$ cat src/rtl/snake_input_ctrl.sv
// Button synchroniser/debouncer, turn filter and move-tick generator for the snake game.
// Define SNAKE_TURN_QUEUE_EN for a 2-entry turn FIFO; otherwise a single pending turn is kept.
module snake_input_ctrl #(
    parameter int unsigned DEBOUNCE_CYC = 250000,
    parameter int unsigned DB_W         = 18,
    parameter int unsigned TICK_CYC     = 2500000,
    parameter int unsigned TICK_W       = 22
) (
    input  logic       iCLK,
    input  logic       iRST_N,
    input  logic       iUpButton,
    input  logic       iDownButton,
    input  logic       iLeftButton,
    input  logic       iRightButton,
    input  logic       iEnable,
    output logic [1:0] oDirection,
    output logic       oMoveTick,
    output logic       oOverflow
);

    typedef enum logic [1:0] {
        DIR_DOWN  = 2'b00,
        DIR_RIGHT = 2'b01,
        DIR_LEFT  = 2'b10,
        DIR_UP    = 2'b11
    } dir_t;

    // Bit order: 3 up, 2 down, 1 left, 0 right (also the priority order).
    logic [3:0]      btnRaw;
    logic [3:0]      sync1;
    logic [3:0]      sync2;
    logic [3:0]      dbState;
    logic [DB_W-1:0] dbCnt [4];
    logic [3:0]      dbFlip;
    logic [3:0]      pressEvt;

    logic            candValid;
    logic [1:0]      cand;
    logic [1:0]      refDir;
    logic            legal;

    logic [TICK_W-1:0] tickCnt;
    logic              tickWrap;

    assign btnRaw = {iUpButton, iDownButton, iLeftButton, iRightButton};

    always_comb begin
        dbFlip   = '0;
        pressEvt = '0;
        for (int unsigned i = 0; i < 4; i++) begin
            dbFlip[i]   = (sync2[i] != dbState[i]) && (dbCnt[i] == DB_W'(DEBOUNCE_CYC - 1));
            pressEvt[i] = dbFlip[i] && !dbState[i];
        end
    end

    always_ff @(posedge iCLK or negedge iRST_N) begin
        if (!iRST_N) begin
            sync1   <= '0;
            sync2   <= '0;
            dbState <= '0;
            for (int unsigned i = 0; i < 4; i++) dbCnt[i] <= '0;
        end else begin
            sync1 <= btnRaw;
            sync2 <= sync1;
            for (int unsigned i = 0; i < 4; i++) begin
                if (sync2[i] == dbState[i]) begin
                    dbCnt[i] <= '0;
                end else if (dbFlip[i]) begin
                    dbCnt[i]   <= '0;
                    dbState[i] <= ~dbState[i];
                end else begin
                    dbCnt[i] <= dbCnt[i] + DB_W'(1);
                end
            end
        end
    end

    always_comb begin
        candValid = |pressEvt;
        cand      = DIR_RIGHT;
        if (pressEvt[3])      cand = DIR_UP;
        else if (pressEvt[2]) cand = DIR_DOWN;
        else if (pressEvt[1]) cand = DIR_LEFT;
    end

    assign tickWrap = iEnable && (tickCnt == TICK_W'(TICK_CYC - 1));

    always_ff @(posedge iCLK or negedge iRST_N) begin
        if (!iRST_N) begin
            tickCnt   <= '0;
            oMoveTick <= 1'b0;
        end else begin
            oMoveTick <= tickWrap;
            if (!iEnable || tickWrap) tickCnt <= '0;
            else                      tickCnt <= tickCnt + TICK_W'(1);
        end
    end

`ifdef SNAKE_TURN_QUEUE_EN
    logic [1:0] q0;
    logic [1:0] q1;
    logic [1:0] qCount;
    logic       pop;

    assign pop = tickWrap && (qCount != 2'd0);

    always_comb begin
        refDir = oDirection;
        if (qCount == 2'd1)      refDir = q0;
        else if (qCount == 2'd2) refDir = q1;
        legal = candValid && (cand != refDir) && ((cand ^ refDir) != 2'b11);
    end

    // q0 is the head; a simultaneous pop+push shifts and refills so the count holds.
    always_ff @(posedge iCLK or negedge iRST_N) begin
        if (!iRST_N) begin
            q0         <= '0;
            q1         <= '0;
            qCount     <= '0;
            oDirection <= DIR_RIGHT;
            oOverflow  <= 1'b0;
        end else begin
            oOverflow <= legal && !pop && (qCount == 2'd2);
            if (pop) oDirection <= q0;
            case ({pop, legal})
                2'b10: begin
                    q0     <= q1;
                    qCount <= qCount - 2'd1;
                end
                2'b01: begin
                    if (qCount == 2'd0) begin
                        q0     <= cand;
                        qCount <= 2'd1;
                    end else if (qCount == 2'd1) begin
                        q1     <= cand;
                        qCount <= 2'd2;
                    end
                end
                2'b11: begin
                    if (qCount == 2'd1) begin
                        q0 <= cand;
                    end else begin
                        q0 <= q1;
                        q1 <= cand;
                    end
                end
                default: ;
            endcase
        end
    end
`else
    logic [1:0] pend;
    logic       pendValid;

    always_comb begin
        refDir = oDirection;
        legal  = candValid && (cand != refDir) && ((cand ^ refDir) != 2'b11);
    end

    // A press landing on the tick edge becomes the next pending turn.
    always_ff @(posedge iCLK or negedge iRST_N) begin
        if (!iRST_N) begin
            pend       <= '0;
            pendValid  <= 1'b0;
            oDirection <= DIR_RIGHT;
        end else begin
            if (tickWrap && pendValid) begin
                oDirection <= pend;
                pendValid  <= 1'b0;
            end
            if (legal) begin
                pend      <= cand;
                pendValid <= 1'b1;
            end
        end
    end

    assign oOverflow = 1'b0;
`endif

endmodule
$ cat config.mk
export PLATFORM = asap7
export DESIGN_NAME = snake_input_ctrl
export DESIGN_NICKNAME = d
export VERILOG_FILES = /design/src/rtl/snake_input_ctrl.sv
export SDC_FILE = /design/constraint.sdc
export NUM_CORES = 1
export LEC_CHECK = 0
export BUFFER_PORTS_ARGS = -buffer_cell BUFx2_ASAP7_75t_R
export CAP_MARGIN = 0
export CORE_MARGIN = 2
export CORE_UTILIZATION = 50
export CORNER = WC
export CTS_CLUSTER_SIZE = 20
export DETAILED_ROUTE_END_ITERATION = 8
export GPL_TIMING_DRIVEN = 1
export PLACE_DENSITY = 0.66
export SLEW_MARGIN = 25
export SYNTH_ARGS = -nofsm -noshare
export SYNTH_HDL_FRONTEND = slang
export SYNTH_SLANG_ARGS = --single-unit
$ cat constraint.sdc
# times in ps, capacitances in fF
create_clock -name iCLK -period 660 [get_ports iCLK]
set_input_delay 99 -clock iCLK [delete_from_list [all_inputs] [get_ports iCLK]]
set_output_delay 99 -clock iCLK [all_outputs]
set_load 1 [all_outputs]
==> impl_metrics.json, run 1 <==
{
  "status": "finished clean",
  "clock_latency_ps": 100,
  "grt_start_max_net_pins": 67,
  "fmax_mhz": 1744,
  "synth_flop_cell": "DFFASRHQNx1",
  "clock-sinks": 112,
  "dp_cells": 699,
  "end_kind": "flip-flop",
  "fin_crit_sh_pct": 86.88,
  "fin_tns_setup_ps": 0,
  "dr.pass1.iters": 3,
  "syn_avg_cell_area_um2": 0.1578,
  "power_leakage_nw": 816.7,
  "fin_skew_ps": 8.235,
  "slew_violations": 0,
  "r2r_start": "dbCnt[18]$_DFF_PN0_",
  "wl_mm": 1.162,
  "core-area_um2": 150.9,
  "internal_power_mw": 0.1392,
  "cts_tree": "done",
  "cp_max_fo": 6,
  "reg2reg_depth": 6,
  "tightest_slew_ps": 263.3,
  "p_sw_share_pct": 30.67,
  "drc": 0,
  "clockBufferDepth": 2,
  "ys_seq_elements": 112,
  "comb_power_share_pct": 7.7,
  "fin_cells": 719,
  "vias": 4832,
  "vdd_drop_max_mv": 0.9964,
  "drt_iter0_markers": 182,
  "p_total_mw": 0.2020,
  "cp_data_arrival_time_ps": 650,
  "synth_top_area_share_pct": 54.14,
  "die_h_um": 16.52,
  "fin_nets": 631,
  "grt_pass1_wl_mm": 1.971,
  "worst_setup_path_start_kind": "flip-flop",
  "seqPwrFrac_pct": 47.5,
  "powerDensity_mw_per_mm2": 2286,
  "synthDistinctLibCells": 26,
  "cts-root-buf": "BUFx4",
  "cpMaxStageDelayCell": "DFFASRHQNx1",
  "cpPeakStageDelay_ps": 127,
  "ys_top_cells_by_count": "DFFASRHQNx1 (112), AND3x1 (83), NAND2x1 (60), INVx1 (36), OR3x1 (30)",
  "start_util_pct": 51.97,
  "critPathMostFrequentCell": "OR4x1",
  "htree_levels": 3,
  "ys_seq_area_share_pct": 54.14,
  "p_sw_mw": 0.06194,
  "synthArstFlopShare_pct": 100.0,
  "postRouteAntennaNets": 0,
  "synthCells": 497,
  "syn2layout_area_growth_pct": 12.66,
  "cp_top_family": "simple AND/OR/NAND/NOR gates",
  "rsz0062_at_grt": "no",
  "cap_violations": 0,
  "n_antenna_cell": 0,
  "grt_use_total_pct": 5.407,
  "path_cells": "OR5x1 -> OR4x1 -> OR4x1 -> OR4x1 -> XOR2x2 -> AND2x2",
  "synth_most_common_cell": "DFFASRHQNx1",
  "ys.warnings.count": 1,
  "io_pins": 11,
  "hp-class": "input pin to async pin",
  "finalCriticalPeriod_ps": 573.4,
  "r2r_slack_ps": 87,
  "overflow": 0,
  "avgRoutedWirePerCell_um": 1.616,
  "path_class": "flip-flop to flip-flop",
  "die_w_um": 16.52,
  "syn_area_um2": 78.43,
  "finalSetupViolCount": 0,
  "drive_gt1_share_pct": 16.85,
  "avgViaCountPerCell": 6.720,
  "r2r_end": "dbCnt[35]$_DFF_PN0_",
  "fp-row-count": 45,
  "fillers": 811,
  "yosys.area.top_type": "DFFASRHQNx1",
  "required_ps": 737,
  "portBuffers": 9,
  "cts_made_buffers": 9,
  "relSlewSlack_pct": 17.73,
  "critPathBufInv": 0,
  "cp-endpoint": "dbCnt[35]$_DFF_PN0_",
  "dpl.hpwl_um": 807,
  "gp_congestion": 0.5520,
  "clkPwrFrac_pct": 44.8,
  "synthTopCellsByArea": "DFFASRHQNx1 (54%), AND3x1 (9.3%), NAND2x1 (6.7%), XOR2x2 (4.3%), OR3x1 (3.3%)",
  "finalHoldViolations": 0,
  "clk_pin_slew_ps": 45,
  "die-area_um2": 273.0,
  "crit_start": "dbCnt[18]$_DFF_PN0_",
  "grt_pass1_vias": 4473,
  "cp.depth": 6
}
==> cell type report <==
class                      count  area, um2  share of cell area (%)
inverter                      36      1.575                   1.782
clock inverter                 2     0.1895                  0.2145
clock buffer                  14      1.808                   2.046
timing repair buffer          14      1.108                   1.254
tap                           90      2.624                   2.970
sequential                   112      42.46                   48.05
multi-input combinational    338      33.65                   38.09
tie                          113      4.943                   5.594
==> metal layers <==
layer,vias to the layer above,wire [um],GRT usage (%)
M1,1853,-,-
M2,2790,473,12.31
M3,170,595,10.84
M4,19,77,2.076
M5,0,16,1.147
M6,0,0,0
M7,-,0,0
==> metrics by stage <==
stage,util (%),area [um2],worst slack (ps),hold slack [ps]
final,58.55,88.35,86.61,4.975
after global routing,58.55,88.35,72.92,8.362
after CTS,58.55,88.35,88.30,13.95
after detailed placement,57.03,86.07,92.26,68.79
after global placement,57.03,86.07,97.99,67.26
after floorplan,-,83.28,110.4,56.16
==> state kept, by name, summed over array words and instances, names as in the netlist <==
signal	cells
tickCnt	22
oDirection	2
pend	2
dbCnt	72
oMoveTick	1
dbState	4
sync2	4
sync1	4
pendValid	1
==> cell families (layout without fill, tap and decap cells) <==
| kind of cell | after synthesis | after routing | synth area share (%) |
|---|---|---|---|
| AOI/OAI and AO/OA | 31 | 31 | 4.480 |
| xor gates and xnor gates | 27 | 27 | 5.577 |
| buffers and inverters | 45 | 66 | 2.844 |
| DFF | 112 | 112 | 54.14 |
| other | 2 | 113 | 0.1115 |
| and+or+nand+nor | 280 | 280 | 32.85 |
==> timing repair <==
action,CTS,global route
endpoints found under the hold margin,4,0
hold buffers,4,0
setup buffers,0,0
resized for setup,0,0
==> placed cells by master, fill, tap and decap left out, types with 8 or more instances in the layout <==
| cell type | instances |
|---|---|
| OR3x1 | 30 |
| BUFx4 | 9 |
| OAI21x1 | 18 |
| OR5x1 | 12 |
| AND4x1 | 8 |
| OR2x2 | 23 |
| AND3x1 | 83 |
| BUFx2 | 13 |
| TIEHIx1 | 112 |
| NAND2x1 | 60 |
| DFFASRHQNx1 | 112 |
| NOR2x1 | 8 |
| INVx1 | 36 |
| XOR2x2 | 21 |
| AND2x2 | 22 |
| OR4x1 | 24 |
==> worst register-to-register path, stage by stage (launching register included) <==
cell         delay [ps]
DFFASRHQNx1         127
OR5x1               103
OR4x1                81
OR4x1                86
OR4x1                74
XOR2x2               54
AND2x2               28
==> power groups by stage <==
| stage | logic (mW) | clock network [mW] | registers [mW] |
|---|---|---|---|
| 3_5_place_dp | 0.0151 | 0 | 0.0990 |
| 3_3_place_gp | 0.0150 | 0 | 0.0989 |
| 2_1_floorplan | 0.0111 | 0 | 0.0987 |
| 6_report | 0.0155 | 0.0905 | 0.0960 |
| 4_1_cts | 0.0154 | 0.0928 | 0.0959 |
| 5_1_grt | 0.0167 | 0.0973 | 0.0961 |
==> how the worst min path moves through the flow <==
stage	startpoint	end	slack, ps	depth (start not counted)
2_1_floorplan	iRST_N	oDirection[0]$_DFFE_PN1P_	56	0
3_3_place_gp	sync1[3]$_DFF_PN0_	sync2[3]$_DFF_PN0_	67	1
3_5_place_dp	sync1[0]$_DFF_PN0_	sync2[0]$_DFF_PN0_	69	1
4_1_cts	iDownButton	sync1[2]$_DFF_PN0_	14	2
5_1_grt	iDownButton	sync1[2]$_DFF_PN0_	8	2
6_report	iRST_N	tickCnt[16]$_DFF_PN0_	5	1
(Power assumes the default switching activity.)
==> run 2: changes to the inputs <==
--- a/config.mk
+++ b/config.mk
@@ -5,6 +5,7 @@
 export SDC_FILE = /design/constraint.sdc
 export NUM_CORES = 1
 export LEC_CHECK = 0
+export ABC_AREA = 1
 export BUFFER_PORTS_ARGS = -buffer_cell BUFx2_ASAP7_75t_R
 export CAP_MARGIN = 0
 export CORE_MARGIN = 2
==> run 2 against run 1 <==
Compared with the run above:
- worst hold slack improved by 13 ps
- non-clock buffer count stayed put
- sequential share of layout area is 4.1 points lower
- clock skew grew 0.37 ps
- utilization down 1.6 points
- routed wire length increased by 11%
- cell count grew 18%
- combinational power is 5% higher
- clock-buffer cell count shrank 1
- die area grew 8.0%
- first-iteration DRC count is 49% lower
- clock power shrank 19%
- critical endpoint is now dbCnt[51]$_DFF_PN0_
- largest cell class unchanged
- highest routed layer unchanged
==> impl_metrics.json, run 2 <==
{
  "status": "finished clean",
  "grt_use_total_pct": 5.496,
  "avgRoutedWirePerCell_um": 1.512,
  "cp_max_fo": 8,
  "cts_tree": "done",
  "finalCriticalPeriod_ps": 470.4,
  "die_w_um": 17.17,
  "die_h_um": 17.17,
  "gp_congestion": 0.5478,
  "post-cts-setup-buffers": 0,
  "htree_levels": 3,
  "cp_data_arrival_time_ps": 540,
  "finalHoldViolations": 0,
  "synthArstFlopShare_pct": 100.0,
  "syn2layout_area_growth_pct": 11.25,
  "ys_seq_area_share_pct": 48.95,
  "drive_gt1_share_pct": 13.40,
  "dpl.hpwl_um": 946.4,
  "fin_nets": 756,
  "cp_top_family": "simple AND/OR/NAND/NOR gates",
  "vias": 5258,
  "powerDensity_mw_per_mm2": 1904,
  "rsz0062_at_grt": "no",
  "clk_pin_slew_ps": 45,
  "multi_input_area_um2": 39.03,
  "overflow": 0,
  "postRouteAntennaNets": 0,
  "syn_avg_cell_area_um2": 0.1403,
  "worst_setup_path_start_kind": "flip-flop",
  "syn_area_um2": 86.74,
  "io_pins": 11,
  "largest_reg_flops": 72,
  "yosys.area.top_type": "DFFASRHQNx1",
  "reg_top3": "dbCnt: 72 flops, tickCnt: 22 flops",
  "synthCells": 618,
  "cts-root-buf": "BUFx4",
  "core-area_um2": 169.4,
  "wl_mm": 1.285,
  "die-area_um2": 294.8,
  "clock_latency_ps": 97,
  "largest_register": "dbCnt",
  "grt_start_max_net_pins": 62,
  "fin_util_pct": 56.97,
  "path_class": "flip-flop to flip-flop",
  "fin_tns_setup_ps": 0,
  "fp-row-count": 48,
  "end_kind": "flip-flop",
  "cap_violations": 0,
  "synthDistinctLibCells": 29,
  "fin_skew_ps": 8.600,
  "n_antenna_cell": 0,
  "clockBufferDepth": 2,
  "hp-class": "input pin to async pin",
  "required_ps": 730,
  "fin_crit_sh_pct": 71.28,
  "cts_resized": 0,
  "critPathMostFrequentCell": "NOR2x1",
  "synth_most_common_cell": "DFFASRHQNx1",
  "dr.pass1.iters": 4,
  "avgViaCountPerCell": 6.186,
  "cts_made_buffers": 9,
  "drt_iter0_markers": 93,
  "tightest_slew_ps": 197.4,
  "grt_pass1_wl_mm": 2.215,
  "slew_violations": 0,
  "ys_seq_elements": 112,
  "fillers": 920,
  "drc": 0,
  "regArea_um2": 42.46,
  "cpPeakStageDelay_ps": 118,
  "critPathBufInv": 2,
  "synthTopCellsByArea": "DFFASRHQNx1 (49%), NOR2x1 (7.9%), NAND2x1 (7.6%), AND3x1 (6.2%), INVx1 (5.3%)",
  "finalSetupViolCount": 0,
  "ys_top_cells_by_count": "DFFASRHQNx1 (112), INVx1 (105), NOR2x1 (78), NAND2x1 (75), AND3x1 (61)",
  "synth_top_area_share_pct": 48.95,
  "grt_pass1_vias": 5037,
  "cpMaxStageDelayCell": "DFFASRHQNx1",
  "vdd_drop_max_mv": 0.8577,
  "fmax_mhz": 2126,
  "path_cells": "XOR2x2 -> INVx2 -> NOR3x1 -> AND2x2 -> NOR2x1 -> INVx1 -> AO21x1 -> NOR2x1",
  "final_cell_mix": "DFFASRHQNx1 (112), TIEHIx1 (112), INVx1 (105)",
  "start_util_pct": 51.21,
  "clock-sinks": 112,
  "portBuffers": 9,
  "ys.warnings.count": 1,
  "synth_flop_cell": "DFFASRHQNx1",
  "relSlewSlack_pct": 38.32,
  "power_leakage_nw": 878.0
}
-- run 2: worst reg2reg max path, stage delays in order, from the launching register on --
cell and delay (ps):
DFFASRHQNx1 118, XOR2x2 67, INVx2 39, NOR3x1 41, AND2x2 44, NOR2x1 36
INVx1 41, AO21x1 43, NOR2x1 17
-- run 2: path summary, 6_finish.rpt --
check | start | endpoint | slack (ps) | cells past startpoint
setup / recovery | dbState[1]$_DFFE_PN0P_ | dbCnt[51]$_DFF_PN0_ | 190 | 8
hold / removal | iRST_N | dbCnt[31]$_DFF_PN0_ | 18 | 1
setup reg to reg | dbState[1]$_DFFE_PN0P_ | dbCnt[51]$_DFF_PN0_ | 190 | 8
hold reg to reg | sync1[2]$_DFF_PN0_ | sync2[2]$_DFF_PN0_ | 63 | 1
max in group asynchronous | iRST_N | dbCnt[45]$_DFF_PN0_ | 455 | 2
min in group iCLK | iUpButton | sync1[3]$_DFF_PN0_ | 20 | 2
-- run 2: power breakdown --
part | total, mW | switching [mW] | internal [mW]
Clock | 0.0737 | 0.0483 | 0.0254
Combinational | 0.0162 | 0.0116 | 0.00397
Sequential | 0.0938 | 0.00162 | 0.0920
-- run 2: cell families (layout without fill, tap and decap cells) --
| kind of cell | Yosys count | after routing | share of synthesized area (%) |
|---|---|---|---|
| simple gates | 305 | 305 | 33.94 |
| flops | 112 | 112 | 48.95 |
| buf+inv | 112 | 137 | 5.951 |
| compound gates | 76 | 76 | 9.027 |
| xor+xnor | 11 | 11 | 2.034 |
| other cells | 2 | 113 | 0.1009 |
-- run 2: layout make-up --
class	instances	share of cell area [%]
tie cells	113	5.122
flip-flops and latches	112	44.00
clock inverters	3	0.2267
multi-input cells	392	40.45
repair buffers	14	1.148
well taps	96	2.901
clock buffers	13	1.254
inverters	107	4.896
-- run 2: per-layer routing --
layer / wire length (um) / track usage, %
M4: 64 / 1.191
M7: 0 / 0
M5: 29 / 1.713
M6: 0 / 0
M3: 660 / 11.38
M2: 530 / 12.39
-- run 2: stage by stage --
step	std cells	total power [mW]	cell area, um2	hold slack (ps)	setup slack, ps
2_1_floorplan	729	0.1082	91.59	56.16	228.7
3_3_place_gp	830	0.1124	94.77	67.99	204.4
3_5_place_dp	830	0.1127	94.77	69.32	192.2
4_1_cts	850	0.1856	96.49	15.20	186.7
5_1_grt	850	0.1924	96.49	9.204	165.2
6_report	850	0.1837	96.49	18.24	189.6
-- run 2: repair_timing --
item / in CTS / in global routing
endpoints found under the setup margin: 0 / 0
hold endpoints to repair: 4 / 0
hold buffers: 4 / 0
